===== src/rtl/demux_lane_packer_pkg.sv =====
// Shared types and default widths for the demux/lane-packer and downstream mapper stages.
package zb_demux_pkg;

    typedef enum logic {
        MODE_ADDR = 1'b0,
        MODE_SEQ  = 1'b1
    } demux_mode_t;

    localparam int DEMUX_DATA_W = 4;
    localparam int DEMUX_N_CH   = 4;

endpackage


===== src/rtl/demux_1n.sv =====
// Combinational slot-select decoder: one-hot write enables plus an out-of-range flag.
module demux_1n
    import zb_demux_pkg::*;
#(
    parameter int N_CH  = DEMUX_N_CH,
    parameter int SEL_W = $clog2(N_CH)
) (
    input  logic [SEL_W-1:0] sel_i,
    input  logic             en_i,
    output logic [N_CH-1:0]  onehot_o,
    output logic             outOfRange_o
);

    // An out-of-range select produces no enable at all, so nothing gets written.
    always_comb begin
        onehot_o     = '0;
        outOfRange_o = (int'(sel_i) >= N_CH);
        for (int k = 0; k < N_CH; k++) begin
            if (en_i && (int'(sel_i) == k)) begin
                onehot_o[k] = 1'b1;
            end
        end
    end

endmodule


===== src/rtl/demux_lane_packer.sv =====
// Registered 1:N lane packer: fills N_CH slots from a word stream, emits packed frames with
// valid/ready backpressure through a single output buffer.
module demux_lane_packer
    import zb_demux_pkg::*;
#(
    parameter int DATA_W = DEMUX_DATA_W,
    parameter int N_CH   = DEMUX_N_CH,
    parameter int SEL_W  = $clog2(N_CH)
) (
    input  logic                     inClock,
    input  logic                     inReset,
    input  logic [DATA_W-1:0]        inData,
    input  logic                     inValid,
    output logic                     inReady,
    input  logic [SEL_W-1:0]         inSel,
    input  logic                     inMode,
    input  logic                     inFlush,
    output logic [DATA_W*N_CH-1:0]   outData,
    output logic [N_CH-1:0]          outMask,
    output logic                     outValid,
    input  logic                     outReady,
    output logic                     outErr
);

    localparam logic [SEL_W-1:0] LAST_SLOT = SEL_W'(N_CH - 1);

    demux_mode_t             modeNow, mode_q;
    logic [DATA_W-1:0]       acc_q [N_CH];
    logic [DATA_W-1:0]       acc_d [N_CH];
    logic [DATA_W-1:0]       accNext [N_CH];
    logic [N_CH-1:0]         fill_q, fill_d, fillBase, fillNext;
    logic [SEL_W-1:0]        wptr_q, wptr_d, wptrBase, wptrNext, slotSel;
    logic [N_CH-1:0]         wrEn;
    logic                    selOor, accept, discard, complete, flushGo, emit;
    logic [DATA_W*N_CH-1:0]  frameData, outData_q, outData_d;
    logic [N_CH-1:0]         frameMask, outMask_q, outMask_d;
    logic                    outValid_q, outValid_d, err_q, err_d;

    // A mode switch with a partial frame pending throws that frame away before this cycle's word.
    always_comb begin
        modeNow  = demux_mode_t'(inMode);
        inReady  = !inReset && (!outValid_q || outReady);
        accept   = inValid && inReady;
        discard  = (modeNow != mode_q) && (fill_q != '0);
        fillBase = discard ? '0 : fill_q;
        wptrBase = discard ? '0 : wptr_q;
        slotSel  = (modeNow == MODE_SEQ) ? wptrBase : inSel;
    end

    demux_1n #(
        .N_CH  (N_CH),
        .SEL_W (SEL_W)
    ) u_demux (
        .sel_i        (slotSel),
        .en_i         (accept),
        .onehot_o     (wrEn),
        .outOfRange_o (selOor)
    );

    always_comb begin
        fillNext = fillBase | wrEn;
        for (int k = 0; k < N_CH; k++) begin
            accNext[k] = wrEn[k] ? inData : (discard ? '0 : acc_q[k]);
        end
        complete = (wrEn != '0) && (&fillNext);
        flushGo  = inFlush && inReady && (fillNext != '0);
        emit     = complete || flushGo;
        err_d    = accept && (modeNow == MODE_ADDR) && selOor;

        wptrNext = wptrBase;
        if ((modeNow == MODE_SEQ) && (wrEn != '0)) begin
            wptrNext = (wptrBase == LAST_SLOT) ? '0 : wptrBase + SEL_W'(1);
        end

        // Slot 0 lands in the MSBs; unfilled slots read as zero.
        frameData = '0;
        frameMask = '0;
        for (int k = 0; k < N_CH; k++) begin
            frameData[(N_CH-1-k)*DATA_W +: DATA_W] = fillNext[k] ? accNext[k] : '0;
            frameMask[N_CH-1-k]                     = fillNext[k];
        end

        outValid_d = outValid_q && !outReady;
        outData_d  = outData_q;
        outMask_d  = outMask_q;
        fill_d     = fillNext;
        wptr_d     = wptrNext;
        acc_d      = accNext;
        if (emit) begin
            outValid_d = 1'b1;
            outData_d  = frameData;
            outMask_d  = frameMask;
            fill_d     = '0;
            wptr_d     = '0;
            acc_d      = '{default: '0};
        end
    end

    always_ff @(posedge inClock) begin
        if (inReset) begin
            mode_q     <= MODE_ADDR;
            acc_q      <= '{default: '0};
            fill_q     <= '0;
            wptr_q     <= '0;
            outValid_q <= 1'b0;
            outData_q  <= '0;
            outMask_q  <= '0;
            err_q      <= 1'b0;
        end else begin
            mode_q     <= modeNow;
            acc_q      <= acc_d;
            fill_q     <= fill_d;
            wptr_q     <= wptr_d;
            outValid_q <= outValid_d;
            outData_q  <= outData_d;
            outMask_q  <= outMask_d;
            err_q      <= err_d;
        end
    end

    assign outData  = outData_q;
    assign outMask  = outMask_q;
    assign outValid = outValid_q;
    assign outErr   = err_q;

endmodule

===== config.mk =====
export PLATFORM = asap7
export DESIGN_NAME = demux_lane_packer
export DESIGN_NICKNAME = d
export VERILOG_FILES = /design/src/rtl/demux_lane_packer_pkg.sv /design/src/rtl/demux_1n.sv /design/src/rtl/demux_lane_packer.sv
export SDC_FILE = /design/constraint.sdc
export NUM_CORES = 1
export LEC_CHECK = 0
export BUFFER_PORTS_ARGS = -buffer_cell BUFx2_ASAP7_75t_R
export CAP_MARGIN = 30
export CORE_MARGIN = 0.5
export CORE_UTILIZATION = 40
export CORNER = BC
export CTS_CLUSTER_SIZE = 20
export DETAILED_ROUTE_END_ITERATION = 10
export GPL_TIMING_DRIVEN = 0
export PLACE_DENSITY = 0.66
export SLEW_MARGIN = 0
export SYNTH_ARGS = -nofsm -noshare
export SYNTH_HDL_FRONTEND = slang
export SYNTH_SLANG_ARGS = --single-unit

===== constraint.sdc =====
# times in ps, capacitances in fF
create_clock -name inClock -period 225 [get_ports inClock]
set_input_delay 11.25 -clock inClock [delete_from_list [all_inputs] [get_ports inClock]]
set_output_delay 11.25 -clock inClock [all_outputs]
set_load 2 [all_outputs]

==> results.yml, run 1 <==
clocking:
  cts_made_buffers: 5
  cts_buffer_depth: 2
  clkTransAtPathRegs_ps: 31
  clock_latency_ps: 40
  cts-root-buf: "BUFx2"
  cts_tree: "done"
  cts_max_level: 2
  clock-sinks: 44
drt:
  first_iter_violations: 46
  vias_per_cell: 6.23
  totalWireLength_um: 684
  ant_nets: 0
  vias: 2581
  drc: 0
  post_drt_wl_per_cell_um: 1.65
  dr.pass1.iters: 4
layout:
  fin_cells: 414
  drive_above_1_share_pct: 56.6
  fillers: 484
  antenna_cells: 0
  finalNetCount: 357
  area_delta_synth_final_pct: 25.6
  final_area_um2: 43.4
  post-route-util_pct: 51.2
placed_design:
  port_buffers: 33
  dp_hpwl_um: 478
  routabilityCongestion: 0.516
  placed_area_um2: 39.6
  place_inst: 377
sta:
  drv_slew: 0
  tightest_slew_ps: 49.2
  post-route-min-period_ps: 227
  setup_viol: 4
  setup_ws_ps: -2.10
  timing.final.crit_share_pct: 101
  grt_setup_unrepaired: "yes"
  maxSlewHeadroom_pct: 84.6
  max_freq_ghz: 4.40
  timing.hold.ws_ps: 2.74
  worst_clock_skew_ps: 3.61
  hold_viol: 0
synthesis:
  synth_nets: 288
  yosysSeqAreaShare_pct: 37.1
  mappedNetlistArea_um2: 34.6
  yosysWarnings: 1
  ys_types: 29
  ys_seq_elements: 44
  avgSynthCellArea_um2: 0.125
  synthCells: 276
worst_setup_path:
  crit_chain: "AND4x2 -> BUFx6f -> OA211x2 -> OA211x2 -> AO31x2 -> OA211x2 -> BUFx6f -> BUFx6f -> AND2x4"
  critPathArrivalTime_ps: 260
  cp-start-kind: "flip-flop"
  worst-path-max-fanout: 8
  cp-end-kind: "flip-flop"
  max_stage_delay_ps: 45
  required_ps: 258
  critPathKind: "flip-flop to flip-flop"
  crit_slowest_cell: "DFFHQNx1"
global_routing:
  grt_remaining_overflow: 0
  grt_max_degree: 14
  first_global_vias: 2418
  track_usage_pct: 8.08
  grt_pass1_wl_um: 1110
power:
  power_density_nw_per_um2: 13400
  p_leak_nw: 31.9
  seqPwrFrac_pct: 52.4
  netSwitchingPower_mw: 0.159
  totalPowerFinal_mw: 0.583
  clock_power_share_pct: 28.6
  combPwrFrac_pct: 19.0
  peakVddDrop_uv: 3540
  p_int_mw: 0.424
  switching_share_pct: 27.2
floorplan:
  die_h_um: 10.3
  dieArea_um2: 106
  num_io_pins: 35
  initial_core_util_pct: 40.8
  die_w_um: 10.3
  row_count: 34
  coreArea_um2: 84.8
run_status:
  status: "complete, but fails checks"
  violations: "setup timing"
min_path:
  hp-class: "input port to flip-flop"
run:
  drv_cap: 0
## cell usage after synthesis, drive strengths merged
| library cell | number | area (µm²) |
|---|---|---|
| DFFHQN | 44 | 12.8 |
| OA211 | 34 | 3.97 |
| INV | 31 | 1.36 |
| NOR2 | 31 | 2.71 |
| AO21 | 28 | 2.71 |
| AND2 | 25 | 2.19 |
| BUF | 19 | 2.13 |
| AND3 | 16 | 1.40 |
| OA21 | 12 | 1.22 |
| NAND2 | 9 | 0.787 |
| OR2 | 6 | 0.525 |
| OAI21 | 5 | 0.583 |
| AO22 | 2 | 0.292 |
| AOI21 | 2 | 0.233 |
| OR3 | 2 | 0.175 |
| XNOR2 | 2 | 0.335 |
| AND4 | 1 | 0.102 |
| AND5 | 1 | 0.117 |
| AO31 | 1 | 0.233 |
| AOI211 | 1 | 0.175 |
| NAND3 | 1 | 0.160 |
| OA22 | 1 | 0.146 |
| TIELO | 1 | 0.0437 |
| XOR2 | 1 | 0.160 |
## what timing repair did
item	in CTS	in global routing
hold buffers	5	0
endpoints found under the setup margin	43	40
hold endpoints to repair	5	0
gates resized for setup	5	7
pin swaps	7	10
setup buffers	16	9
cloned	1	0
## per-layer routing
| metal | GRT usage [%] | wire length, µm | vias up |
|---|---|---|---|
| M1 | - | - | 1059 |
| M2 | 19.0 | 285 | 1376 |
| M3 | 16.3 | 339 | 124 |
| M4 | 1.80 | 45 | 22 |
| M5 | 2.02 | 13 | 0 |
| M6 | 0 | 0 | 0 |
| M7 | 0 | 0 | - |
## area by class of cell
class | count | area (µm²) | share of cell area (%)
Sequential cell | 44 | 12.8 | 29.5
Buffer | 17 | 2.06 | 4.73
Clock inverter | 1 | 0.0729 | 0.168
Multi-Input combinational cell | 181 | 19.2 | 44.2
Tap cell | 68 | 1.98 | 4.57
Timing Repair Buffer | 64 | 5.22 | 12.0
Tie cell | 1 | 0.0437 | 0.101
Inverter | 31 | 1.36 | 3.12
Clock buffer | 7 | 0.671 | 1.54
## final timing paths
| check | cells past startpoint | from | to | slack [ps] |
|---|---|---|---|---|
| max | 9 | fill_q[1] | fill_q[2] | -2 |
| max reg2reg | 9 | fill_q[1] | fill_q[2] | -2 |
| min reg2reg | 2 | outMask[0] | outMask[0] | 53 |
| min | 4 | outReady | outValid | 3 |
## cells by family after synthesis
logic type | after synthesis | share of synthesized area, %
AOI/OAI and AO/OA | 86 | 27.7
xor gates and xnor gates | 3 | 1.43
buffers and inverters | 50 | 10.1
DFF | 44 | 37.1
other | 1 | 0.126
and+or+nand+nor | 92 | 23.6
## sequential cells by signal, summed over array words and instances (netlist names)
| signal | flops |
|---|---|
| outData | 16 |
| outMask | 4 |
| acc_q | 16 |
| outValid | 1 |
| wptr_q | 2 |
| mode_q | 1 |
| fill_q | 4 |
## layout by cell type, fill, tap and decap left out, drive strengths merged, types with 2 or more instances in the layout
master / synthesis / layout
BUF: 19 / 88
DFFHQN: 44 / 44
OA211: 34 / 34
INV: 31 / 32
NOR2: 31 / 31
AO21: 28 / 28
AND2: 25 / 25
AND3: 16 / 16
OA21: 12 / 12
NAND2: 9 / 9
OR2: 6 / 6
OAI21: 5 / 5
AO22: 2 / 2
OR3: 2 / 2
AOI21: 2 / 2
XNOR2: 2 / 2
## critical path: cells and delay by family (launching register included)
family | cells | cell delay (ps)
AOI/OAI and AO/OA | 4 | 85
buffers and inverters | 3 | 44
and+or+nand+nor | 2 | 43
DFF | 1 | 45
## stage by stage
stage / setup TNS [ps] / worst slack (ps)
global route: -48.6 / -5.09
global placement: -847 / -27.5
floorplan: -332 / -13.9
CTS: -173 / -9.31
finish: -7.43 / -2.10
detailed placement: -829 / -27.2
## power by group through the flow
stage	Clock [mW]	Sequential (mW)	Combinational (mW)
finish	0.167	0.306	0.111
global route	0.177	0.306	0.115
CTS	0.170	0.306	0.105
detailed placement	0	0.318	0.0911
global placement	0	0.318	0.0907
floorplan	0	0.318	0.0737
(Power assumes the default switching activity.)
==> inputs of run 2 (changes only) <==
PLACE_DENSITY = 0.63   (was 0.66)
clock period = 235 ps   (was 225 ps; I/O delays follow)
==> run 2 against run 1 <==
The run now ends clean. Highest routed layer unchanged. First-iteration DRC count rose by 80%. Clock skew rose by 0.32 ps. Hold slack got worse by 0.55 ps.
==> results.yml, run 2 (synthesized netlist as in run 1, its figures left out) <==
drt:
  ant_nets: 0
  wl_m4_um: 36
  vias: 2514
  dr_wl_m3_um: 324
  post_drt_wl_per_cell_um: 1.67
  totalWireLength_um: 674
  first_iter_violations: 83
  drc: 0
  dr.pass1.iters: 2
  wl_m2_um: 301
  vias_per_cell: 6.22
worst_setup_path:
  rr_startpoint: "fill_q[1]"
  cp-end-kind: "flip-flop"
  r2r_cells: 8
  critPathKind: "flip-flop to flip-flop"
  crit_buf_inv: 2
  crit_chain: "AND4x2 -> OA211x2 -> NAND3x1 -> AO22x2 -> BUFx6f -> OAI21x1 -> BUFx3 -> OA21x2"
  cp-start-kind: "flip-flop"
  r2r_slack_ps: 5
  r2r_end: "outValid"
  crit_slowest_cell: "DFFHQNx1"
  worst-path-max-fanout: 6
  critPathArrivalTime_ps: 263
  required_ps: 268
  max_stage_delay_ps: 44
  critPathTopFamily: "compound AO/OA/AOI/OAI gates"
floorplan:
  coreArea_um2: 84.8
  row_count: 34
  initial_core_util_pct: 40.8
  dieArea_um2: 106
  die_h_um: 10.3
  num_io_pins: 35
  die_w_um: 10.3
layout:
  regArea_um2: 12.8
  layout_commonest_cell: "BUFx2"
  finalNetCount: 348
  multi_input_area_um2: 18.4
  post-route-util_pct: 48.8
  area_delta_synth_final_pct: 19.7
  drive_above_1_share_pct: 54.5
  final_area_um2: 41.4
  fillers: 476
  fin_cells: 404
  mostFrequentLayoutCells: "BUFx2 (50), DFFHQNx1 (44), OA211x2 (34)"
  antenna_cells: 0
sta:
  max_freq_ghz: 4.36
  drv_slew: 0
  hold_viol: 0
  post-route-min-period_ps: 230
  setup_ws_ps: 5.44
  worst_clock_skew_ps: 3.93
  maxSlewHeadroom_pct: 84.4
  timing.final.crit_share_pct: 97.7
  timing.hold.ws_ps: 2.19
  tightest_slew_ps: 50.1
  setup_viol: 0
  grt_setup_unrepaired: "no"
run_status:
  status: "completed"
min_path:
  min_to: "mode_q"
  min_path_cells: 3
  worstHoldStart: "inMode"
  hp-class: "input port to flip-flop"
global_routing:
  track_usage_pct: 8.04
  first_global_vias: 2338
  grt_max_degree: 13
  grt_remaining_overflow: 0
  grt_pass1_wl_um: 1110
placed_design:
  place_inst: 377
  routabilityCongestion: 0.525
  port_buffers: 33
  place_worst_setup_slack_ps: -18.0
  dp_hpwl_um: 485
  placed_area_um2: 39.0
clocking:
  cts_made_buffers: 5
  cts_max_level: 2
  clkTransAtPathRegs_ps: 30
  clock-sinks: 44
  clock_latency_ps: 41
  cts_buffer_depth: 2
  cts_tree: "done"
  cts-root-buf: "BUFx2"
run:
  drv_cap: 0
power:
  power_density_nw_per_um2: 12800
  p_leak_nw: 29.2
  peakVddDrop_uv: 4010
## run 2: cell types whose count changed in the layout (fill, tap and decap cells not counted), sizes merged
cell | before | now
INV | 32 | 31
BUF | 88 | 79
## run 2: layout make-up
type                    count  area share, %
plain buffers              17           4.61
clock buffers               7           1.44
inverters                  31           3.27
multi-input cells         181           44.5
flip-flops and latches     44           31.0
well taps                  68           4.79
tie cells                   1          0.106
repair buffers             55           10.3
## run 2: power by group
group / leakage (nW) / switching (mW) / internal (mW)
Sequential: 7.24 / 0.00298 / 0.290
Clock: 0.391 / 0.0912 / 0.0494
Combinational: 21.6 / 0.0510 / 0.0437
## run 2: worst register-to-register path, stage delays in order (launching register included)
cell and delay [ps]:
DFFHQNx1 44, AND4x2 30, OA211x2 29, NAND3x1 18, AO22x2 27, BUFx6f 15, OAI21x1 20, BUFx3 23
OA21x2 18
## run 2: repair_timing
| action | 4_1_cts | 5_1_grt |
|---|---|---|
| resized for setup | 3 | 2 |
| hold buffers | 5 | 0 |
| setup endpoints to repair | 36 | 33 |
| setup buffers | 12 | 4 |
| pin swaps | 4 | 6 |
| hold endpoints to repair | 5 | 0 |
| gates cloned | 1 | 0 |
## run 2: routing by layer
layer | GRT usage, % | vias up | part of all wire [%]
M1 | - | 1041 | -
M2 | 20.1 | 1343 | 45
M3 | 15.2 | 111 | 48
M4 | 2.02 | 19 | 5.3
M5 | 1.87 | 0 | 1.8
M6 | 0 | 0 | 0
M7 | 0 | - | 0
## run 2: worst max-delay path by stage
| stage | start | endpoint | slack [ps] | cells past startpoint |
|---|---|---|---|---|
| floorplan | fill_q[1] | outValid | -4 | 10 |
| global route | fill_q[3] | outData[9] | 0.2 | 8 |
| finish | fill_q[1] | outValid | 5 | 8 |
| CTS | fill_q[1] | outValid | -1 | 10 |
| global placement | fill_q[2] | outValid | -18 | 10 |
| detailed placement | fill_q[1] | outValid | -18 | 10 |
## run 2: metrics by stage
stage	setup TNS [ps]	power, mW
final	0	0.528
after global routing	0	0.543
after CTS	-2.81	0.530
after detailed placement	-488	0.389
after global placement	-498	0.389
after floorplan	-62.2	0.372
==> inputs of run 3 (changes only) <==
CORE_UTILIZATION = 58   (was 40)
PLACE_DENSITY = 0.84   (was 0.63)
clock period = 260 ps   (was 235 ps; I/O delays follow)
==> run 3 against run 2 <==
Sequential power is 9.6% lower. Non-clock buffer count is 15 lower. Routed wire length is 11% lower. Clock power is 7% lower. First-iteration DRC count is 52% lower. Critical path depth is 2 higher. Clock skew is 0.56 ps lower. Fmax is 9.4% lower. Power is 10% lower. Largest power group unchanged. Largest cell class unchanged. Die area is 28% lower. Worst setup slack better by 1.2 ps.
==> results.yml, run 3 (synthesized netlist as in run 1, its figures left out) <==
run_status:
  status: "completed"
floorplan:
  coreArea_um2: 58.0
  num_io_pins: 35
  initial_core_util_pct: 59.7
  dieArea_um2: 76.1
  row_count: 28
  die_w_um: 8.72
  die_h_um: 8.72
sta:
  max_freq_ghz: 3.95
  maxSlewHeadroom_pct: 84.9
  timing.final.crit_share_pct: 97.4
  drv_slew: 0
  worst_clock_skew_ps: 3.38
  setup_viol: 0
  tightest_slew_ps: 48.2
  post-route-min-period_ps: 253
  grt_setup_unrepaired: "no"
  timing.hold.ws_ps: 4.21
  tns_ps: 0
  hold_viol: 0
min_path:
  worstHoldStart: "outReady"
  hp-class: "input port to flip-flop"
clocking:
  cts_buffer_depth: 2
  clkTransAtPathRegs_ps: 29
  clock-sinks: 44
  cts_tree: "done"
  cts-root-buf: "BUFx2"
  clock_latency_ps: 40
  cts_made_buffers: 5
  cts_max_level: 2
worst_setup_path:
  crit_slowest_cell: "DFFHQNx1"
  cp-start-kind: "flip-flop"
  critPathArrivalTime_ps: 287
  cp-end-kind: "flip-flop"
  cp_common_cell: "BUFx6f"
  worstSetupStartpoint: "fill_q[1]"
  worst-path-max-fanout: 10
  rr_startpoint: "fill_q[1]"
  critPathKind: "flip-flop to flip-flop"
  max_stage_delay_ps: 46
  required_ps: 293
  crit_chain: "AND4x2 -> OA211x2 -> BUFx3 -> OR3x1 -> BUFx6f -> AO22x2 -> BUFx6f -> OAI21x1 -> BUFx6f -> OA21x2"
power:
  power_density_nw_per_um2: 11900
  combPwrFrac_pct: 16.3
  clock_power_share_pct: 27.7
  p_int_mw: 0.343
  peakVddDrop_uv: 2960
  totalPowerFinal_mw: 0.474
  switching_share_pct: 27.6
  netSwitchingPower_mw: 0.131
  p_leak_nw: 27.5
  seqPwrFrac_pct: 56.0
placed_design:
  routabilityCongestion: 0.519
  dp_hpwl_um: 452
  port_buffers: 33
layout:
  drive_above_1_share_pct: 51.9
  finalNetCount: 333
  mostFrequentLayoutCells: "BUFx2 (51), DFFHQNx1 (44), OA211x2 (34)"
  antenna_cells: 0
  area_delta_synth_final_pct: 14.7
  layout_commonest_cell: "BUFx2"
drt:
  dr.pass1.iters: 4
  totalWireLength_um: 598
  post_drt_wl_per_cell_um: 1.58
  first_iter_violations: 40
  vias: 2403
  ant_nets: 0
  vias_per_cell: 6.36
  drc: 0
global_routing:
  grt_max_degree: 14
  grt_remaining_overflow: 0
  track_usage_pct: 10.2
  first_global_vias: 2233
  grt_pass1_wl_um: 996
run:
  drv_cap: 0
## run 3: layout make-up
cell class | count | area (µm²)
multi-input combinational | 181 | 18.2
tie | 1 | 0.0437
buffer | 19 | 2.13
inverter | 31 | 1.36
fill | 335 | 18.3
timing repair buffer | 38 | 2.77
tap | 56 | 1.63
clock buffer | 7 | 0.598
sequential | 44 | 12.8
clock inverter | 1 | 0.0729
## run 3: repair_timing
action                                 CTS  global route
endpoints found under the hold margin    5             0
hold buffers                             5             0
setup endpoints to repair                0            19
gates resized for setup                  0             1
setup buffers                            0             0
## run 3: path summary, 6_finish.rpt
path | endpoint | slack [ps] | cells past startpoint
min reg2reg | outMask[1] | 52 | 2
max reg2reg | outValid | 7 | 10
max | outValid | 7 | 10
min | outValid | 4 | 4
## run 3: per-stage QoR
step                      instance area (µm²)  setup WS, ps  cells  util, %
final                                    39.7          6.66    378     68.4
after global routing                     39.7         0.538    378     68.4
after CTS                                39.7          5.03    378     68.4
after detailed placement                 38.6          5.32    365     66.6
after global placement                   38.6          5.92    365     66.6
after floorplan                          34.6          16.7    276        -
## run 3: power groups by stage
stage | Sequential [mW] | Clock [mW] | Combinational (mW)
2_1_floorplan | 0.275 | 0 | 0.0603
3_3_place_gp | 0.275 | 0 | 0.0746
3_5_place_dp | 0.275 | 0 | 0.0751
4_1_cts | 0.265 | 0.133 | 0.0769
5_1_grt | 0.265 | 0.137 | 0.0806
6_report | 0.265 | 0.131 | 0.0772
## run 3: worst max-delay path, delay by kind of cell (launching register included)
kind / cells / cell delay (ps)
buf+inv: 4 / 73
simple gates: 2 / 46
compound gates: 4 / 78
flops: 1 / 46
## run 3: routing by layer
layer | wire length (µm) | GRT usage, % | up-vias | part of all wire, %
M1 | - | - | 1012 | -
M2 | 239 | 24.5 | 1242 | 40
M3 | 291 | 20.6 | 131 | 49
M4 | 55 | 2.58 | 18 | 9.2
M5 | 11 | 2.08 | 0 | 1.8
M6 | 0 | 0 | 0 | 0
M7 | 0 | 0 | - | 0
